===== src/rtl/fifo_pkg.sv =====
// -----------------------------------------------------------------------------
// fifo_pkg
// Shared helpers for the async FIFO pointer logic.
//   bin2gray()          binary -> reflected Gray code
//   gray2bin()          reflected Gray -> binary (XOR prefix)
//   ptr_params_legal()  elaboration-time legality test for pointer parameters
// The helpers work on a fixed maximum word; callers zero-extend their
// PTR_WIDTH+1 pointer into it and truncate the result back. Zero upper bits
// do not change either conversion.
// -----------------------------------------------------------------------------
package fifo_pkg;

   localparam int unsigned GRAY_MAX_W = 32'd32;

   typedef logic [GRAY_MAX_W-1:0] gray_word_t;

   function automatic gray_word_t bin2gray(input gray_word_t b);
      return b ^ (b >> 1'b1);
   endfunction

   // Prefix XOR by doubling shift distances: bit i becomes XOR of g[MSB:i].
   function automatic gray_word_t gray2bin(input gray_word_t g);
      gray_word_t b;
      b = g;
      for (int s = 32'sd1; s < int'(GRAY_MAX_W); s = s << 1) begin
         b = b ^ (b >> s);
      end
      return b;
   endfunction

   // The full compare needs the top two pointer bits and the lower bits,
   // so PTR_WIDTH must be at least 2. The pointer must also fit the helpers.
   function automatic bit ptr_params_legal(input int ptr_width, input int afull_thresh);
      return (ptr_width >= 32'sd2) &&
             (ptr_width < int'(GRAY_MAX_W) - 32'sd1) &&
             (afull_thresh >= 32'sd0) &&
             (afull_thresh < (32'sd1 << ptr_width));
   endfunction

endpackage : fifo_pkg


===== src/rtl/fifo_gray2bin.sv =====
// -----------------------------------------------------------------------------
// fifo_gray2bin
// Combinational Gray -> binary converter (XOR prefix from the MSB down).
//   gray  in   WIDTH   Gray-coded value
//   bin   out  WIDTH   binary equivalent; bin[i] = ^gray[WIDTH-1:i]
// -----------------------------------------------------------------------------
module fifo_gray2bin #(
   parameter int WIDTH = 7
) (
   input  logic [WIDTH-1:0] gray,
   output logic [WIDTH-1:0] bin
);

   // Each binary bit is the parity of the Gray bits at and above it.
   always_comb begin
      bin = '0;
      for (int i = 32'sd0; i < WIDTH; i++) begin
         bin[i] = ^(gray >> i);
      end
   end

endmodule : fifo_gray2bin


===== src/rtl/fifo_wptr_full.sv =====
// -----------------------------------------------------------------------------
// fifo_wptr_full
// Write-domain pointer and flag generator of the async FIFO (transmit end of
// the pointer crossing).
//   clk               in   1            write-domain clock
//   resetn            in   1            synchronous active-low reset
//   wr_valid          in   1            producer has a word to write
//   wr_ready          out  1            ~full & resetn
//   wr_en_mem         out  1            RAM write strobe, wr_valid & wr_ready
//   wr_addr           out  PTR_WIDTH    RAM write address (low bits of wbin)
//   wr_ptr_gray       out  PTR_WIDTH+1  registered Gray write pointer
//   rd_ptr_gray_sync  in   PTR_WIDTH+1  read Gray pointer synchronized to clk
//   full              out  1            registered full flag
//   almost_full       out  1            registered, free entries <= AFULL_THRESH
//   wr_free           out  PTR_WIDTH+1  registered free-entry count 0..DEPTH
// -----------------------------------------------------------------------------
module fifo_wptr_full
   import fifo_pkg::*;
#(
   parameter int PTR_WIDTH    = 6,
   parameter int AFULL_THRESH = 4
) (
   input  logic                 clk,
   input  logic                 resetn,
   input  logic                 wr_valid,
   output logic                 wr_ready,
   output logic                 wr_en_mem,
   output logic [PTR_WIDTH-1:0] wr_addr,
   output logic [PTR_WIDTH:0]   wr_ptr_gray,
   input  logic [PTR_WIDTH:0]   rd_ptr_gray_sync,
   output logic                 full,
   output logic                 almost_full,
   output logic [PTR_WIDTH:0]   wr_free
);

   localparam int                 PW          = PTR_WIDTH + 32'sd1;
   localparam int                 DEPTH       = 32'sd1 << PTR_WIDTH;
   localparam logic [PTR_WIDTH:0] DEPTH_C     = PW'(DEPTH);
   localparam logic [PTR_WIDTH:0] AFULL_C     = PW'(AFULL_THRESH);
   localparam logic               AFULL_RST_C = (DEPTH <= AFULL_THRESH);

   if (!ptr_params_legal(PTR_WIDTH, AFULL_THRESH)) begin : g_illegal_params
      $error("fifo_wptr_full: PTR_WIDTH must be >= 2 and AFULL_THRESH in 0..DEPTH-1");
   end

   logic [PTR_WIDTH:0] wbin_r;
   logic [PTR_WIDTH:0] rbin_s;
   logic [PTR_WIDTH:0] wbin_next_s;
   logic [PTR_WIDTH:0] wgray_next_s;
   logic [PTR_WIDTH:0] rgray_full_s;
   logic [PTR_WIDTH:0] used_next_s;
   logic [PTR_WIDTH:0] free_next_s;
   logic               push_s;
   logic               full_next_s;
   logic               afull_next_s;

   fifo_gray2bin #(
      .WIDTH (PW)
   ) u_rd_gray2bin (
      .gray (rd_ptr_gray_sync),
      .bin  (rbin_s)
   );

   // Handshake outputs; gated by resetn so nothing is accepted during reset.
   always_comb begin
      wr_ready  = ~full & resetn;
      wr_en_mem = wr_valid & wr_ready;
      wr_addr   = wbin_r[PTR_WIDTH-1:0];
   end

   // Next-state pointer and flag computation. The read pointer and a push in
   // the same cycle are both folded in here, so neither is lost.
   always_comb begin
      push_s       = wr_valid & ~full;
      wbin_next_s  = wbin_r + {{PTR_WIDTH{1'b0}}, push_s};
      wgray_next_s = PW'(bin2gray(GRAY_MAX_W'(wbin_next_s)));
      // Full when the write pointer is exactly one lap ahead: in Gray code
      // that is the read pointer with its top two bits inverted.
      rgray_full_s = {~rd_ptr_gray_sync[PTR_WIDTH:PTR_WIDTH-1],
                      rd_ptr_gray_sync[PTR_WIDTH-2:0]};
      full_next_s  = (wgray_next_s == rgray_full_s);
      used_next_s  = wbin_next_s - rbin_s;
      free_next_s  = DEPTH_C - used_next_s;
      afull_next_s = (free_next_s <= AFULL_C);
   end

   // State registers; the Gray pointer is registered so the crossing sees a
   // glitch-free value that moves at most one bit per clk.
   always_ff @(posedge clk) begin
      if (!resetn) begin
         wbin_r      <= '0;
         wr_ptr_gray <= '0;
         full        <= 1'b0;
         almost_full <= AFULL_RST_C;
         wr_free     <= DEPTH_C;
      end else begin
         wbin_r      <= wbin_next_s;
         wr_ptr_gray <= wgray_next_s;
         full        <= full_next_s;
         almost_full <= afull_next_s;
         wr_free     <= free_next_s;
      end
   end

endmodule : fifo_wptr_full

===== config.mk =====
export PLATFORM = ihp-sg13g2
export DESIGN_NAME = fifo_wptr_full
export DESIGN_NICKNAME = d
export VERILOG_FILES = /design/src/rtl/fifo_pkg.sv /design/src/rtl/fifo_gray2bin.sv /design/src/rtl/fifo_wptr_full.sv
export SDC_FILE = /design/constraint.sdc
export NUM_CORES = 1
export LEC_CHECK = 0
export BUFFER_PORTS_ARGS = -buffer_cell sg13g2_buf_2
export CORE_ASPECT_RATIO = 1.4
export CORE_MARGIN = 22
export CORE_UTILIZATION = 58
export DETAILED_ROUTE_END_ITERATION = 10
export PLACE_DENSITY = 0.91
export SYNTH_ARGS = -nofsm -noshare
export SYNTH_HDL_FRONTEND = slang
export SYNTH_SLANG_ARGS = --single-unit
export TNS_END_PERCENT = 50

===== constraint.sdc =====
create_clock -name clk -period 2.5 [get_ports clk]
set_input_delay 0.375 -clock clk [delete_from_list [all_inputs] [get_ports clk]]
set_output_delay 0.375 -clock clk [all_outputs]
set_load 0.005 [all_outputs]

===== ihp-sg13g2_excerpts/config.mk =====
# Some lines of ihp-sg13g2/config.mk
# A value set with ?= is a default, which the design's own settings replace.
export DONT_USE_CELLS += \
sg13g2_lgcp_1 \
sg13g2_sighold \
sg13g2_slgcp_1 \
sg13g2_dfrbp_2
export IO_PLACER_V ?= Metal2
export IO_PLACER_H ?= Metal3
export CORE_MARGIN ?= 17.5
export PLACE_DENSITY ?= 0.65
export MIN_ROUTING_LAYER    ?= Metal2
export MAX_ROUTING_LAYER    ?= Metal5

===== ihp-sg13g2_excerpts/tech.lef =====
# Some lines of ihp-sg13g2/lef/sg13g2_tech.lef
LAYER Metal2
  TYPE ROUTING ;
  DIRECTION VERTICAL ;
  PITCH 0.48 ;
  WIDTH 0.20 ;
END Metal2
LAYER Metal3
  TYPE ROUTING ;
  DIRECTION HORIZONTAL ;
  PITCH 0.42 ;
  WIDTH 0.20 ;
END Metal3
LAYER Metal4
  TYPE ROUTING ;
  DIRECTION VERTICAL ;
  PITCH 0.48 ;
  WIDTH 0.20 ;
END Metal4
LAYER Metal5
  TYPE ROUTING ;
  DIRECTION HORIZONTAL ;
  PITCH 0.42 ;
  WIDTH 0.20 ;
END Metal5
# Some lines of ihp-sg13g2/lef/sg13g2_stdcell.lef
SITE CoreSite
  CLASS CORE ;
  SIZE 0.48 BY 3.78 ;
END CoreSite

===== ihp-sg13g2_excerpts/setRC.tcl =====
# Some lines of ihp-sg13g2/setRC.tcl
# kohm/um and pF/um, for estimates until the routed wires are extracted.
set_layer_rc -layer Metal2 -resistance 2.53519E-03 -capacitance 1.69121E-04
set_layer_rc -layer Metal3 -resistance 1.54329E-03 -capacitance 1.82832E-04
set_layer_rc -layer Metal4 -resistance 6.31424E-04 -capacitance 1.66454E-04
set_layer_rc -layer Metal5 -resistance 6.84051E-04 -capacitance 8.57431E-05
set_wire_rc -signal -resistance 2.07259E-03 -capacitance 1.73072E-04
set_wire_rc -clock -resistance 2.48603E-03 -capacitance 1.44812E-04

===== ihp-sg13g2_excerpts/cells.lib =====
/* Parts of the Liberty data used for synthesis and timing (excerpt, values as in the source).
   Cells: for some kinds of gate, the type with the most total area after synthesis of the first
   run. Some cells of the worst setup path after synthesis of the first run are included. Delay
   tables are given for some arcs of that path. Where several tables fit an arc's edges, the slowest
   sets its delay; tables that set no delay on this path are left out. Other cells, attributes and
   tables are omitted. */
/* ihp-sg13g2/lib/sg13g2_stdcell_typ_1p20V_25C.lib */
library (sg13g2_stdcell_typ_1p20V_25C) {
  delay_model : table_lookup;
  capacitive_load_unit (1,pf);
  leakage_power_unit : "1pW";
  time_unit : "1ns";
  voltage_unit : "1V";
  nom_temperature : 25;
  nom_voltage : 1.2;
  operating_conditions (sg13g2_stdcell_typ_1p20V_25C) {
    process : 1;
    temperature : 25;
    voltage : 1.2;
  }
  lu_table_template (TIMING_DELAY_7x7ds1) {
    variable_1 : input_net_transition;
    variable_2 : total_output_net_capacitance;
  }
  cell (sg13g2_a22oi_1) {
    area : 10.8486;
    pin (Y) {
      direction : "output";
      function : "!((A1*A2)+(B1*B2))";
      timing () {
        related_pin : "A1";
        timing_sense : negative_unate;
        timing_type : combinational;
        when : "(A2 * B1)";
        cell_fall (TIMING_DELAY_7x7ds1) {
          index_1 ("0.0186, 0.0966, 0.174, 0.3294, 0.6408, 1.263, 2.5074");
          index_2 ("0.001, 0.0234, 0.039, 0.0648, 0.108, 0.18, 0.3");
          values ( \
            "0.0444888, 0.13967, 0.203851, 0.309468, 0.486088, 0.779738, 1.26916", \
            "0.0760862, 0.181709, 0.246306, 0.351995, 0.528418, 0.822452, 1.31172", \
            "0.0964667, 0.219119, 0.286968, 0.394017, 0.570446, 0.864198, 1.35382", \
            "0.125164, 0.278817, 0.357611, 0.473245, 0.653671, 0.947439, 1.43627", \
            "0.165257, 0.368365, 0.467166, 0.605635, 0.80794, 1.11461, 1.60538", \
            "0.218782, 0.495993, 0.626001, 0.805434, 1.05386, 1.40935, 1.93562", \
            "0.289321, 0.667657, 0.847273, 1.08691, 1.41549, 1.86299, 2.49097" \
          );
        }
      }
    }
    pin (A1) {
      direction : "input";
      capacitance : 0.00310361;
    }
    pin (A2) {
      direction : "input";
      capacitance : 0.00309569;
    }
    pin (B1) {
      direction : "input";
      capacitance : 0.00303787;
    }
    pin (B2) {
      direction : "input";
      capacitance : 0.00301539;
    }
  }
  cell (sg13g2_buf_8) {
    area : 23.5872;
    cell_leakage_power : 692.69;
    pin (X) {
      direction : "output";
      function : "A";
    }
    pin (A) {
      direction : "input";
      capacitance : 0.00856578;
    }
  }
  cell (sg13g2_dfrbpq_1) {
    area : 48.9888;
    cell_leakage_power : 510.516;
    pin (Q) {
      direction : "output";
      function : "IQ";
    }
    pin (CLK) {
      direction : "input";
      capacitance : 0.00276968;
    }
    pin (D) {
      direction : "input";
      capacitance : 0.00141962;
    }
    pin (RESET_B) {
      direction : "input";
      capacitance : 0.00508666;
    }
    ff (IQ,IQN) {
      clear : "RESET_B'";
      clocked_on : "CLK";
      next_state : "D";
    }
  }
  cell (sg13g2_nor2_1) {
    area : 7.2576;
    cell_leakage_power : 82.9235;
    pin (Y) {
      direction : "output";
      function : "!(A+B)";
    }
    pin (A) {
      direction : "input";
      capacitance : 0.00304068;
    }
    pin (B) {
      direction : "input";
      capacitance : 0.00291906;
    }
  }
  cell (sg13g2_nor4_2) {
    area : 21.7728;
    pin (Y) {
      direction : "output";
      function : "!(A+B+C+D)";
      timing () {
        related_pin : "A";
        timing_sense : negative_unate;
        timing_type : combinational;
        cell_rise (TIMING_DELAY_7x7ds1) {
          index_1 ("0.0186, 0.0966, 0.174, 0.3294, 0.6408, 1.263, 2.5074");
          index_2 ("0.001, 0.0468, 0.078, 0.1296, 0.216, 0.36, 0.6");
          values ( \
            "0.111204, 0.386114, 0.570494, 0.875226, 1.38517, 2.23498, 3.65122", \
            "0.13666, 0.41212, 0.597162, 0.9026, 1.41326, 2.26325, 3.67965", \
            "0.153314, 0.431654, 0.616906, 0.92241, 1.43355, 2.28362, 3.69974", \
            "0.175937, 0.465974, 0.651832, 0.95763, 1.47227, 2.31937, 3.73643", \
            "0.202236, 0.523651, 0.715443, 1.02435, 1.53574, 2.3867, 3.80406", \
            "0.226634, 0.61119, 0.819002, 1.14323, 1.66535, 2.51877, 3.93516", \
            "0.251214, 0.738489, 0.981652, 1.3404, 1.89618, 2.77534, 4.20275" \
          );
        }
      }
    }
    pin (A) {
      direction : "input";
      capacitance : 0.00575888;
    }
    pin (B) {
      direction : "input";
      capacitance : 0.00571716;
    }
    pin (C) {
      direction : "input";
      capacitance : 0.00567206;
    }
    pin (D) {
      direction : "input";
      capacitance : 0.00553397;
    }
  }
  cell (sg13g2_or3_1) {
    area : 12.7008;
    pin (X) {
      direction : "output";
      function : "(A+B+C)";
      timing () {
        related_pin : "A";
        timing_sense : positive_unate;
        timing_type : combinational;
        cell_fall (TIMING_DELAY_7x7ds1) {
          index_1 ("0.0186, 0.0966, 0.174, 0.3294, 0.6408, 1.263, 2.5074");
          index_2 ("0.001, 0.0234, 0.039, 0.0648, 0.108, 0.18, 0.3");
          values ( \
            "0.132965, 0.207909, 0.245782, 0.305111, 0.401713, 0.561634, 0.828192", \
            "0.159973, 0.235072, 0.273302, 0.332383, 0.429097, 0.589222, 0.855583", \
            "0.178827, 0.255109, 0.293378, 0.352727, 0.449475, 0.60967, 0.876495", \
            "0.206622, 0.286128, 0.324857, 0.384753, 0.481679, 0.642128, 0.908467", \
            "0.24427, 0.330144, 0.37013, 0.430836, 0.528326, 0.689079, 0.955634", \
            "0.289258, 0.387902, 0.430569, 0.492616, 0.591322, 0.751431, 1.01868", \
            "0.342983, 0.462711, 0.511699, 0.57969, 0.682165, 0.843963, 1.11106" \
          );
        }
      }
    }
    pin (A) {
      direction : "input";
      capacitance : 0.00259423;
    }
    pin (B) {
      direction : "input";
      capacitance : 0.00252763;
    }
    pin (C) {
      direction : "input";
      capacitance : 0.00240308;
    }
  }
  cell (sg13g2_xnor2_1) {
    area : 14.5152;
    cell_leakage_power : 194.767;
    pin (Y) {
      direction : "output";
      function : "!(A^B)";
    }
    pin (A) {
      direction : "input";
      capacitance : 0.00562179;
    }
    pin (B) {
      direction : "input";
      capacitance : 0.00508831;
    }
  }
}

[After elaboration in Yosys (flattened, before gate mapping)]
Index checks and enable logic that the tools add are counted.
Storage, ports and cells
  flip-flop bits (word level): 23
  output and inout bits: 24
  word-level logic and storage cells: 23
Cells by class
  $add $sub $neg: 3
  $lt $le $gt $ge: 1
  equality and inequality tests: 1
  bitwise operators: 6
  reductions and logical operators: 7
Operators by type and width (number)
  $reduce_xor A7 Y1: 7
  $add A7 B1 Y7: 1
  $eq A7 B7 Y1: 1
  $le A7 B3 Y1 const B: 1
  $sub A7 B7 Y7: 1
  $sub A7 B7 Y7 const A: 1
  $xor A7 B6 Y7: 1
  $and A1 B1 Y1: 3
  $not A2 Y2: 1
  $not A1 Y1: 1

[Depth between registers and ports, before layout]
Gate-level depths: netlist of the first run.
  depth after elaboration: 6
  mapped depth: 10
  depth with buffers taken out: 8

[Modules after synthesis]
Synthesis of the first run repeated with hierarchy kept, for this count alone.
Second synthesis, totals
  cells, all modules: 212
  area, all modules: 3071.7 um^2
Modules (own cells, without submodules)
  fifo_wptr_full: instances 1, cells each 201, area each 2919.3 um^2
  fifo_gray2bin: instances 1, cells each 11, area each 152.4 um^2

[Worst setup path after synthesis of the first run]
OpenSTA, ideal clock, no wires.
  kind: input port to flip-flop
  start point: in rd_ptr_gray_sync[5]
  end point: reg almost_full
  library setup time: 0.139 ns
  arrival: 1.924 ns
  required time: 2.361 ns
  slack: 0.438 ns
  cell stages on the path: 9
  path through: buf_16 > xnor2_1 > xor2_1 > nor4_1 > nor4_2 > a22oi_1 > or4_1 > or3_1 > a221oi_1
Between the ends
  word-level cells in the longest chain between the ends: 4
  elaborated cells between the ends (all ways): 9
RTL lines
  start, declared: RTL line fifo_wptr_full.sv:30  | input logic [PTR_WIDTH:0] rd_ptr_gray_sync,
  $reduce_xor A7 Y1: RTL line fifo_gray2bin.sv:18  | bin[i] = ^(gray >> i);
  $sub A7 B7 Y7 (*): RTL line fifo_wptr_full.sv:82  | used_next_s = wbin_next_s - rbin_s;
  $sub A7 B7 Y7 (*): RTL line fifo_wptr_full.sv:83  | free_next_s = DEPTH_C - used_next_s;
  $le A7 B3 Y1 (*): RTL line fifo_wptr_full.sv:84  | afull_next_s = (free_next_s <= AFULL_C);
  end signal, assigned: RTL line fifo_wptr_full.sv:100  | almost_full <= afull_next_s;
  end, declared: RTL line fifo_wptr_full.sv:32  | output logic almost_full,
Every way passes the cells marked *; elsewhere a longest branch is shown, timed or not.
A chain may end at the register's enable or synchronous reset.

[Worst setup path in the final report of the first run]
  start point: reg full
  end point: reg almost_full
Between the ends
  word-level cells in the longest chain between the ends: 6
RTL lines
  start, declared: RTL line fifo_wptr_full.sv:31  | output logic full,
  start signal, assigned: RTL line fifo_wptr_full.sv:99  | full <= full_next_s;
  $not A1 Y1: RTL line fifo_wptr_full.sv:74  | push_s = wr_valid & ~full;
  $and A1 B1 Y1: RTL line fifo_wptr_full.sv:74
  $add A7 B1 Y7: RTL line fifo_wptr_full.sv:75  | wbin_next_s = wbin_r + {{PTR_WIDTH{1'b0}}, push_s};
  $sub A7 B7 Y7: RTL line fifo_wptr_full.sv:82
  $sub A7 B7 Y7: RTL line fifo_wptr_full.sv:83
  $le A7 B3 Y1: RTL line fifo_wptr_full.sv:84
Every way passes these cells.

[Cells and area after synthesis of the first run, for the excerpt's cell types]
Cells by type
  dfrbpq_1: number 22, total area 1077.8 um^2
  xnor2_1: number 27, total area 391.9 um^2
  nor2_1: number 25, total area 181.4 um^2
  buf_8: number 6, total area 141.5 um^2
  nor4_2: number 2, total area 43.5 um^2
  a22oi_1: number 3, total area 32.5 um^2
  or3_1: number 1, total area 12.7 um^2
  other types (29): number 130, total area 1382.6 um^2
  all cells: number 216, total area 3264.0 um^2

[Slew, load and delay along the worst setup path after synthesis of the first run]
OpenSTA, ideal clock, no wires.
Start of the path
  kind: input port to flip-flop
  input arrival: 0.3750 ns
Arcs
  buf_16: arc A to X, edges fall to fall, slew at the input 0.0000 ns, load capacitance 0.0317 pF, cell delay 0.0597 ns, output arrival 0.4347 ns
  xnor2_1: arc B to Y, edges fall to rise, slew at the input 0.0213 ns, load capacitance 0.0283 pF, cell delay 0.2096 ns, output arrival 0.6443 ns
  xor2_1: arc A to X, edges rise to rise, slew at the input 0.2588 ns, load capacitance 0.0285 pF, cell delay 0.3155 ns, output arrival 0.9598 ns
  nor4_1: arc C to Y, edges rise to fall, slew at the input 0.2753 ns, load capacitance 0.0058 pF, cell delay 0.1144 ns, output arrival 1.0742 ns
  nor4_2: arc A to Y, edges fall to rise, slew at the input 0.0788 ns, load capacitance 0.0090 pF, cell delay 0.1786 ns, output arrival 1.2529 ns
  a22oi_1: arc A1 to Y, edges rise to fall, slew at the input 0.1402 ns, load capacitance 0.0056 pF, cell delay 0.1112 ns, output arrival 1.3641 ns
  or4_1: arc A to X, edges fall to fall, slew at the input 0.0784 ns, load capacitance 0.0169 pF, cell delay 0.2680 ns, output arrival 1.6321 ns
  or3_1: arc A to X, edges fall to fall, slew at the input 0.0863 ns, load capacitance 0.0030 pF, cell delay 0.1630 ns, output arrival 1.7951 ns
  a221oi_1: arc A2 to Y, edges fall to rise, slew at the input 0.0352 ns, load capacitance 0.0014 pF, cell delay 0.1287 ns, output arrival 1.9238 ns
At the end point
  arrival: 1.9238 ns
  required time: 2.3615 ns
  slack: 0.4377 ns

==> results.md, run 1 <==
* Power, Total at 0.881 mW
* # nets final at 293
* Total die area at 14,300 um^2
* Setup crit start kind: flip-flop
* Clock buffer depth at 2
* Synthesized area per cell at 15.1 um^2
* Area occupied by multi-input gates at 1900 um^2
* Drt total wl at 5920 um
* Design Area, Final at 3700 um^2
* DR WL/cell at 20.9 um
* Area Growth Syn to Fin at 13.3%
* Layout Cells excl Fill at 283
* Final Max Tran Viols at 0
* Worst Setup End Kind: flip-flop
* Worst VDD drop at 1.98 mV
* Die Y at 133 um
* H-tree depth at 2
* Vias after detailed routing at 1,566
* Placed cell area at 3620 um^2
* Clock Skews at 0.00910 ns
* Post-synthesis simple-gate area fraction at 30.5%
* Largest family of logic cells by synthesized area: simple AND/OR/NAND/NOR gates
* Setup violators final at 0
* XOR/XNOR Fraction of Synth Area at 16.0%
* Clock Sinks at 22
* Num CTS Buffers at 5
* FF+latch area at 1080 um^2
* Diode count at 0
* Avg Vias per Cell at 5.53
* Hold_buf cts at 0
* Drt pass-1 iters at 4
* Multiplexer share of the synthesized area at 3.89%
* FP Rows at 23
* Post-Syn Instances at 216
* GRT Overall Usage at 5.95%
* Internal power at 0.683 mW
* Max Cap Viol at 0
* Ranking of synthesized cells by area: dfrbpq_1 33%, xnor2_1 12%, nor2_1 5.6%
* Max Freq at 505 MHz
* Leak Pwr at 124 nW
* Core area at 5470 um^2
* GRT overflow at 0
* Detailed Place HPWL at 4760 um
* CTS tree: done
* Worst min-delay path class: in2reg
* Seq/Total Area, Yosys at 33.0%
* Fin Hold WS at 0.361 ns
* Io pins at 34
* Switching Share at 22.4%
* Yosys top cell area share at 33.0%
* Antenna violations before repair at 0
* First-pass GRT wire length at 9120 um
* Clk Latency, worst-skew pair at 0.19 ns
* Placed cells at 276
* Crit share post-route at 79.2%
* Post-route setup TNS at 0 ns
* Hold Vio Cnt, Final at 0
* Gp weighted congestion at 0.486
* Flop pwr share at 58.8%
* Outcome: finished, final reports clean
* Crit Path Category: reg2reg
* Clk pwr share at 17.8%
* Fillers at 300
* IO buf count at 33
* Initial Util at 59.7%
* Yosys cell types at 36
* YS warnings at 1
* Die width at 107 um
* Number of global-route vias before repair at 1,456
* Share of cells above drive strength 1 at 15.9%
* Post-CTS Setup Bufs at 0
* Commonest non-fill, non-tap cell in the layout: buf_2
* Final antenna-violating net count at 0
* Initial drt markers at 119
* Commonest non-fill, non-tap cells in the layout: 33 x buf_2, 27 x xnor2_1, 25 x nor2_1
* Post-synthesis instance area at 3260 um^2
* Switching pwr at 0.198 mW
* Root Driver: buf_4
* # Taps at 0
* Final min period at 1.98 ns
* Cts repair resizes at 0
* Compound-cell area share of the yosys netlist at 7.72%
* DRC viols at 0
* RSZ-0062 raised after global routing: false
* Crit path max fanout at 5
* Biggest area consumer among synthesized cells: dfrbpq_1
* Comb pwr share at 23.4%
* Register bit count reported by yosys at 22
* Slew HR at 87.2%
* CP required at 2.55 ns
* Slew @ Worst Pin at 0.321 ns
* CP arrival at 2.03 ns
* Max-fanout violation count at 0
* Largest net degree at the start of global routing at 9
* Worst-path clk slew at 0.05 ns
* Power Dens Cells at 238 nW/um^2
==> cells in the mapped netlist, drive strengths merged <==
cell    count
o21ai       8
and3        2
nor2       26
nand3       6
nand2      13
or4         3
inv         8
a21oi       7
a22oi       3
nand3b      4
and2       15
a221oi      4
a21o        2
xor2        9
nor2b       3
or2         3
nor3       12
dfrbpq     22
xnor2      27
nor4        7
mux2        7
nand2b      4
or3         2
and4        1
nand4       4
buf        13
tiehi       1
==> worst max-delay path: stages, from the launching register on <==
cell and delay [ns]:
dfrbpq_1 0.23, nand3b_1 0.29, nor3_1 0.34, nand2_1 0.21, nand4_1 0.09, nand4_1 0.26
nor3_1 0.16, a221oi_1 0.12, a221oi_1 0.14
==> flip-flops by register name, indices dropped and copies added, names as in the netlist <==
| name | cells |
|---|---|
| almost_full | 1 |
| full | 1 |
| wr_free | 7 |
| wbin_r | 6 |
| wr_ptr_gray | 7 |
==> worst paths after layout <==
path	start	slack, ns	end	cells past startpoint
max	full	0.52	almost_full	8
min	resetn	0.36	wr_ptr_gray[4]	2
min reg2reg	wbin_r[5]	0.49	wr_ptr_gray[4]	2
max reg2reg	full	0.52	almost_full	8
==> through the flow <==
step                      utilization (%)  worst slack [ns]
final                                67.7             0.521
after global routing                 67.7             0.320
after CTS                            67.7             0.530
after detailed placement             66.1             0.377
after global placement               66.1             0.414
after floorplan                         -             0.438
==> power groups by stage <==
stage	clock network, mW	registers [mW]	logic [mW]
floorplan	0	0.523	0.155
global placement	0	0.523	0.195
detailed placement	0	0.524	0.204
CTS	0.166	0.518	0.206
global route	0.178	0.518	0.228
finish	0.157	0.518	0.206
==> cells by family (layout without fill, tap and decap cells) <==
kind of cell	count (synthesis)	in the layout
AND/OR/NAND/NOR	105	105
XOR/XNOR	36	36
AO/OA/AOI/OAI	24	24
flip-flops	22	22
buffers and inverters	21	67
multiplexers	7	7
other	1	22
==> area by class of cell <==
| type | instances | area share (%) |
|---|---|---|
| Sequential cell | 22 | 29.1 |
| Clock inverter | 2 | 0.294 |
| Clock buffer | 5 | 1.96 |
| Timing Repair Buffer | 52 | 11.8 |
| Inverter | 8 | 1.18 |
| Multi-Input combinational cell | 172 | 51.3 |
| Tie cell | 22 | 4.32 |
==> layer usage <==
metal,vias to the layer above,routed length [um],share of wire (%),track usage [%]
Metal1,862,-,-,-
Metal2,646,3400,58,17.5
Metal3,58,2130,36,7.50
Metal4,0,386,6.5,0
Metal5,-,0,0,0
Power figures use the tool's default switching activity.
==> run 2: changes to the inputs <==
--- a/config.mk
+++ b/config.mk
@@ -8,9 +8,9 @@
 export BUFFER_PORTS_ARGS = -buffer_cell sg13g2_buf_2
 export CORE_ASPECT_RATIO = 1.4
 export CORE_MARGIN = 22
-export CORE_UTILIZATION = 58
+export CORE_UTILIZATION = 52
 export DETAILED_ROUTE_END_ITERATION = 10
-export PLACE_DENSITY = 0.91
+export PLACE_DENSITY = 0.87
 export SYNTH_ARGS = -nofsm -noshare
 export SYNTH_HDL_FRONTEND = slang
 export SYNTH_SLANG_ARGS = --single-unit
==> constraint.sdc (replaced) <==
create_clock -name clk -period 1.81 [get_ports clk]
set_input_delay 0.2715 -clock clk [delete_from_list [all_inputs] [get_ports clk]]
set_output_delay 0.2715 -clock clk [all_outputs]
set_load 0.005 [all_outputs]
==> run 2 against run 1 <==
Net effect: combinational power rose by 46%; register-to-register slack got worse by 0.40 ns; sequential power is 37% higher; first-iteration DRC count decreased by 10%; clock skew is 0.0032 ns higher; via count is 6.4% higher; total power rose by 40%; worst setup slack got worse by 0.48 ns; clock power grew 39%; clock-buffer cell count stayed put; worst hold slack got worse by 0.056 ns.
==> results.md, run 2 (synthesis results as in run 1) <==
* CP Cell Sequence: buf_2, xnor2_1, xor2_1, nor3_1, nor4_2, a22oi_1, or4_1, buf_1, a22oi_1, and2_1 (was nand3b_1, nor3_1, nand2_1, nand4_1, nand4_1, nor3_1, a221oi_1, a221oi_1)
* WHS Path Cells at 3 (was 2)
* Initial Util at 53.9% (was 59.7%)
* Io pins at 34 (unchanged)
* Slew HR at 87.6% (was 87.2%)
* Slowest-stage cell, CP: xor2_1 (was nor3_1)
* Total die area at 15,300 um^2 (was 14,300 um^2)
* Switching Share at 22.5% (was 22.4%)
* Worst Path Buf+Inv at 2 (was 0)
* Max Freq at 565 MHz
* GRT Overall Usage at 5.53% (was 5.95%)
* Max-fanout violation count at 0 (unchanged)
* Clk Latency, worst-skew pair at 0.20 ns (was 0.19 ns)
* Max Cap Viol at 0 (unchanged)
* Hold path startpoint: rd_ptr_gray_sync[3] (was resetn)
* Switching pwr at 0.277 mW (was 0.198 mW)
* Commonest non-fill, non-tap cells in the layout: 39 x buf_1, 35 x buf_2, 27 x xnor2_1 (was 33 x buf_2, 27 x xnor2_1, 25 x nor2_1)
* Clock buffer depth at 2 (unchanged)
* DR WL/cell at 20.1 um (was 20.9 um)
* Largest net degree at the start of global routing at 9 (unchanged)
* Area Growth Syn to Fin at 19.1% (was 13.3%)
* First-pass GRT wire length at 9410 um (was 9120 um)
* Worst-path clk slew at 0.05 ns (about the same)
* Detailed Place HPWL at 4890 um (was 4760 um)
* Drt pass-1 iters at 4 (unchanged)
* Clock Sinks at 22 (unchanged)
* Clock Skews at 0.0123 ns (was 0.00910 ns)
* Diode count at 0 (unchanged)
* Crit-path most repeated cell: a22oi_1
* Core area at 6050 um^2 (was 5470 um^2)
* GRT overflow at 0 (unchanged)
* Slew @ Worst Pin at 0.310 ns (was 0.321 ns)
* Initial drt markers at 107 (was 119)
* CTS tree: done (unchanged)
* Hold Vio Cnt, Final at 0 (unchanged)
* Hold Path Sink: full (was wr_ptr_gray[4])
* Clk pwr share at 17.7% (was 17.8%)
* Top Family by Delay on Critical Path: simple AND/OR/NAND/NOR gates (unchanged)
* Vias after detailed routing at 1,666 (was 1,566)
* Drt total wl at 6130 um (was 5920 um)
* Number of global-route vias before repair at 1,548 (was 1,456)
* Slack of the worst reg-to-reg path at 0.12 ns (was 0.52 ns)
* Share of cells above drive strength 1 at 16.4% (was 15.9%)
* Commonest non-fill, non-tap cell in the layout: buf_1 (was buf_2)
* Power Dens Cells at 316 nW/um^2 (was 238 nW/um^2)
* RR Endpoint: wr_free[6] (was almost_full)
* Internal power at 0.953 mW (was 0.683 mW)
* FF-to-FF path depth at 10 (was 8)
* Outcome: finished, final reports clean (unchanged)
* FP Rows at 24 (was 23)
* Setup violators final at 0 (unchanged)
* Final antenna-violating net count at 0 (unchanged)
* Die Y at 138 um (was 133 um)
* DRC viols at 0 (unchanged)
* Hold_buf cts at 0 (unchanged)
* Num CTS Buffers at 5 (unchanged)
* Worst Setup End Kind: flip-flop (unchanged)
* # nets final at 315 (was 293)
* Crit share post-route at 97.7%
* Gp weighted congestion at 0.509 (was 0.486)
* Crit-path max cell delay at 0.31 ns (was 0.34 ns)
* # Taps at 0 (unchanged)
* Post-Route Utilization at 64.2% (was 67.7%)
* Crit path max fanout at 6 (was 5)
* Leak Pwr at 151 nW (was 124 nW)
* Final min period at 1.77 ns
* H-tree depth at 2 (unchanged)
* IO buf count at 33 (unchanged)
* Final Max Tran Viols at 0 (unchanged)
* Worst VDD drop at 3.38 mV (was 1.98 mV)
* Comb pwr share at 24.4% (was 23.4%)
* Crit Path Category: in2reg (was reg2reg)
* Avg Vias per Cell at 5.46 (was 5.53)
* Setup crit start kind: primary input (was flip-flop)
* Largest regs: wr_free x7, wr_ptr_gray x7, wbin_r x6 (unchanged)
* CP required at 1.88 ns (was 2.55 ns)
* Power, Total at 1.23 mW (was 0.881 mW)
* Worst min-delay path class: in2reg (unchanged)
* Root Driver: buf_4 (unchanged)
* Flop pwr share at 57.9% (was 58.8%)
* Die width at 111 um (was 107 um)
* Worst r2r src: full (unchanged)
* Antenna violations before repair at 0 (unchanged)
* CP arrival at 1.84 ns (was 2.03 ns)
## run 2: changes by cell type in the layout (fill, tap and decap cells not counted), sizes merged
cell and change:
buf +22
## run 2: worst reg2reg max path, stage delays in order, from the launching register on
cell and delay, ns:
dfrbpq_1 0.21, nand3b_1 0.21, buf_2 0.14, nor2_2 0.16, nor3_1 0.09, nor2_1 0.09
a22oi_1 0.10, or4_1 0.23, buf_1 0.11, a22oi_1 0.11, and2_1 0.11
## run 2: power by group through the flow
| stage | combinational, mW | sequential [mW] | clock (mW) |
|---|---|---|---|
| 2_1_floorplan | 0.215 | 0.723 | 0 |
| 3_3_place_gp | 0.282 | 0.720 | 0 |
| 3_5_place_dp | 0.291 | 0.721 | 0 |
| 4_1_cts | 0.292 | 0.712 | 0.229 |
| 5_1_grt | 0.333 | 0.713 | 0.244 |
| 6_report | 0.301 | 0.712 | 0.218 |
## run 2: routing by layer
| layer | track usage [%] | vias to the layer above | part of all wire, % | wire length [um] |
|---|---|---|---|---|
| Metal5 | 0 | - | 0 | 0 |
| Metal4 | 0.312 | 0 | 8.3 | 506 |
| Metal2 | 15.8 | 673 | 56 | 3430 |
| Metal3 | 7.08 | 79 | 36 | 2190 |
| Metal1 | - | 914 | - | - |
## run 2: through the flow
stage	hold slack (ns)	instance area (um^2)	setup slack [ns]	cells	setup TNS (ns)
2_1_floorplan	0.388	3420	-0.132	237	-0.179
3_3_place_gp	0.421	3720	0.0218	290	0
3_5_place_dp	0.431	3720	-0.0594	290	-0.127
4_1_cts	0.295	3800	0.0214	297	0
5_1_grt	0.308	3890	-0.0681	305	-0.164
6_report	0.305	3890	0.0410	305	0
## run 2: worst max path at each step
stage / startpoint / end / slack, ns / depth (start not counted)
2_1_floorplan: rd_ptr_gray_sync[5] / almost_full / -0.13 / 9
3_3_place_gp: rd_ptr_gray_sync[6] / wr_free[6] / 0.02 / 10
3_5_place_dp: wr_valid / almost_full / -0.06 / 10
4_1_cts: full / almost_full / 0.02 / 9
5_1_grt: rd_ptr_gray_sync[6] / almost_full / -0.07 / 10
6_report: rd_ptr_gray_sync[6] / wr_free[6] / 0.04 / 10
## run 2: layout make-up
cell class / instances / area [um^2]
Inverter: 8 / 43.5
Clock inverter: 2 / 10.9
Clock buffer: 5 / 72.6
Fill cell: 331 / 2160
Tie cell: 22 / 160
Multi-Input combinational cell: 172 / 1920
Timing Repair Buffer: 74 / 601
Sequential cell: 22 / 1080
## run 2: timing repair
action / CTS / global route
gates resized for setup: 0 / 5
setup buffers: 0 / 8
endpoints found under the setup margin: 0 / 2
hold endpoints to repair: 0 / 0
==> run 3: changes to the inputs <==
--- a/config.mk
+++ b/config.mk
@@ -5,11 +5,11 @@
 export SDC_FILE = /design/constraint.sdc
 export NUM_CORES = 1
 export LEC_CHECK = 0
-export BUFFER_PORTS_ARGS = -buffer_cell sg13g2_buf_2
 export CORE_ASPECT_RATIO = 1.4
 export CORE_MARGIN = 22
-export CORE_UTILIZATION = 52
+export CORE_UTILIZATION = 58
 export DETAILED_ROUTE_END_ITERATION = 10
+export DONT_BUFFER_PORTS = 1
 export PLACE_DENSITY = 0.87
 export SYNTH_ARGS = -nofsm -noshare
 export SYNTH_HDL_FRONTEND = slang
==> run 3 against run 2 <==
Net effect: worst setup slack improved by 0.058 ns; worst hold slack worse by 0.14 ns; first-iteration DRC count decreased by 10%; critical endpoint is now almost_full.
==> results.md, run 3 (synthesis results as in run 1) <==
* Largest net degree at the start of global routing at 15 (was 9)
* Largest regs: wr_free x7, wr_ptr_gray x7, wbin_r x6 (unchanged)
* Initial drt markers at 96 (was 107)
* Worst setup margin at 0.0988 ns (was 0.0410 ns)
* Max Freq at 584 MHz (was 565 MHz)
* Root Driver: buf_4 (unchanged)
* Num CTS Buffers at 5 (unchanged)
* Max Cap Viol at 0 (unchanged)
* Power, Total at 1.18 mW (was 1.23 mW)
* Crit path max fanout at 5 (was 6)
* Drt total wl at 5710 um (was 6130 um)
* Clk pwr share at 18.4% (was 17.7%)
* Final Max Tran Viols at 0 (unchanged)
* Gp weighted congestion at 0.488 (was 0.509)
* FF-to-FF path depth at 10 (unchanged)
* First-pass GRT wire length at 8960 um (was 9410 um)
* Pre-CTS setup slack at -0.0488 ns (was -0.0594 ns)
* Hold Vio Cnt, Final at 0 (unchanged)
* Slew @ Worst Pin at 0.289 ns (was 0.310 ns)
* Io pins at 34 (unchanged)
* H-tree depth at 2 (unchanged)
* Commonest non-fill, non-tap cell in the layout: xnor2_1 (was buf_1)
* DRC viols at 0 (unchanged)
* Detailed Place HPWL at 4660 um (was 4890 um)
* Switching Share at 21.5% (was 22.5%)
* Worst VDD drop at 3.87 mV (was 3.38 mV)
* Die Y at 133 um (was 138 um)
* Initial Util at 59.7% (was 53.9%)
* Number of global-route vias before repair at 1,406 (was 1,548)
* Final antenna-violating net count at 0 (unchanged)
* Power Dens Cells at 339 nW/um^2 (was 316 nW/um^2)
* Die width at 107 um (was 111 um)
* Outcome: finished, final reports clean (unchanged)
* Worst Setup End Kind: flip-flop (unchanged)
* FP Rows at 23 (was 24)
* GRT overflow at 0 (unchanged)
* Internal power at 0.924 mW (was 0.953 mW)
* Clock Sinks at 22 (unchanged)
* Worst r2r src: full (unchanged)
* Clock Skews at 0.00631 ns (was 0.0123 ns)
* Avg Vias per Cell at 5.96 (was 5.46)
* Diode count at 0 (unchanged)
* Share of cells above drive strength 1 at 6.25% (was 16.4%)
* Switching pwr at 0.253 mW (was 0.277 mW)
* Worst-path clk slew at 0.05 ns (about the same)
* DR WL/cell at 22.3 um (was 20.1 um)
* Crit Path Category: reg2reg (was in2reg)
* CP required at 1.86 ns (was 1.88 ns)
* Clk Latency, worst-skew pair at 0.20 ns (about the same)
* Total die area at 14,300 um^2 (was 15,300 um^2)
* GRT Overall Usage at 5.98% (was 5.53%)
* WHS Path Cells at 1 (was 3)
* Clock buffer depth at 2 (unchanged)
* Drt pass-1 iters at 4 (unchanged)
* Antenna violations before repair at 0 (unchanged)
* Area Growth Syn to Fin at 6.23% (was 19.1%)
* Core area at 5470 um^2 (was 6050 um^2)
* Slew HR at 88.5% (was 87.6%)
* Setup crit start kind: flip-flop (was primary input)
* Worst min-delay path class: in2reg (unchanged)
* Hold path startpoint: resetn (was rd_ptr_gray_sync[3])
* # Taps at 0 (unchanged)
* Comb pwr share at 20.7% (was 24.4%)
* CTS tree: done (unchanged)
* IO buf count at 0 (was 33)
* Final min period at 1.71 ns (was 1.77 ns)
* Vias after detailed routing at 1,526 (was 1,666)
* Hold Path Sink: wr_ptr_gray[1] (was full)
* Crit share post-route at 94.5% (was 97.7%)
* Setup violators final at 0 (unchanged)
* Commonest non-fill, non-tap cells in the layout: 27 x xnor2_1, 25 x nor2_1, 22 x dfrbpq_1, 22 x tiehi, 22 x buf_1 (was 39 x buf_1, 35 x buf_2, 27 x xnor2_1)
* # nets final at 266 (was 315)
* RR Endpoint: almost_full (was wr_free[6])
* Leak Pwr at 140 nW (was 151 nW)
* CP arrival at 1.76 ns (was 1.84 ns)
* Flop pwr share at 60.9% (was 57.9%)
* Slack of the worst reg-to-reg path at 0.1 ns (was 0.12 ns)
* Max-fanout violation count at 0 (unchanged)
-- run 3: layout make-up --
type,instances,area (um^2)
Fill cell,283,2000
Multi-Input combinational cell,172,1910
Clock inverter,2,10.9
Sequential cell,22,1080
Clock buffer,5,72.6
Timing Repair Buffer,25,198
Inverter,8,43.5
Tie cell,22,160
-- run 3: worst max path at each step --
| stage | startpoint | end | slack, ns |
|---|---|---|---|
| after global routing | full | almost_full | -0.00002 |
| after global placement | rd_ptr_gray_sync[6] | wr_free[6] | -0.002 |
| final | full | almost_full | 0.1 |
| after floorplan | rd_ptr_gray_sync[5] | almost_full | -0.13 |
| after CTS | full | almost_full | 0.05 |
| after detailed placement | wr_valid | almost_full | -0.05 |
-- run 3: layer usage --
metal / track usage, % / vias up / routed length [um]
Metal1: - / 808 / -
Metal3: 7.34 / 56 / 2070
Metal5: 0 / - / 0
Metal2: 17.8 / 662 / 3400
Metal4: 0 / 0 / 235
-- run 3: metrics by stage --
| stage | util, % | cell area [um^2] | TNS [ns] | hold WS [ns] | instances |
|---|---|---|---|---|---|
| floorplan | - | 3420 | -0.179 | 0.388 | 237 |
| global placement | 61.2 | 3350 | -0.00230 | 0.364 | 247 |
| detailed placement | 61.2 | 3350 | -0.0751 | 0.368 | 247 |
| CTS | 62.9 | 3440 | 0 | 0.153 | 254 |
| global route | 63.4 | 3470 | -0.0000207 | 0.145 | 256 |
| finish | 63.4 | 3470 | 0 | 0.161 | 256 |
-- run 3: power groups by stage --
| stage | registers (mW) | clock network (mW) | logic, mW |
|---|---|---|---|
| 5_1_grt | 0.722 | 0.242 | 0.272 |
| 2_1_floorplan | 0.723 | 0 | 0.215 |
| 4_1_cts | 0.720 | 0.227 | 0.237 |
| 6_report | 0.717 | 0.216 | 0.243 |
| 3_3_place_gp | 0.728 | 0 | 0.229 |
| 3_5_place_dp | 0.729 | 0 | 0.236 |
-- run 3: critical path, stage by stage (launching register included) --
cell      delay [ns]
dfrbpq_1        0.21
nand3b_1        0.16
buf_4           0.12
nor3_2          0.16
buf_2           0.16
nor3_1          0.05
nor3_1          0.12
xor2_1          0.15
and4_1          0.18
a22oi_1         0.09
a221oi_1        0.16
-- run 3: what timing repair did --
action | CTS | global route
hold buffers | 0 | 0
pin swaps | 0 | 2
setup buffers | 0 | 2
gates resized for setup | 1 | 0
endpoints found under the setup margin | 1 | 5
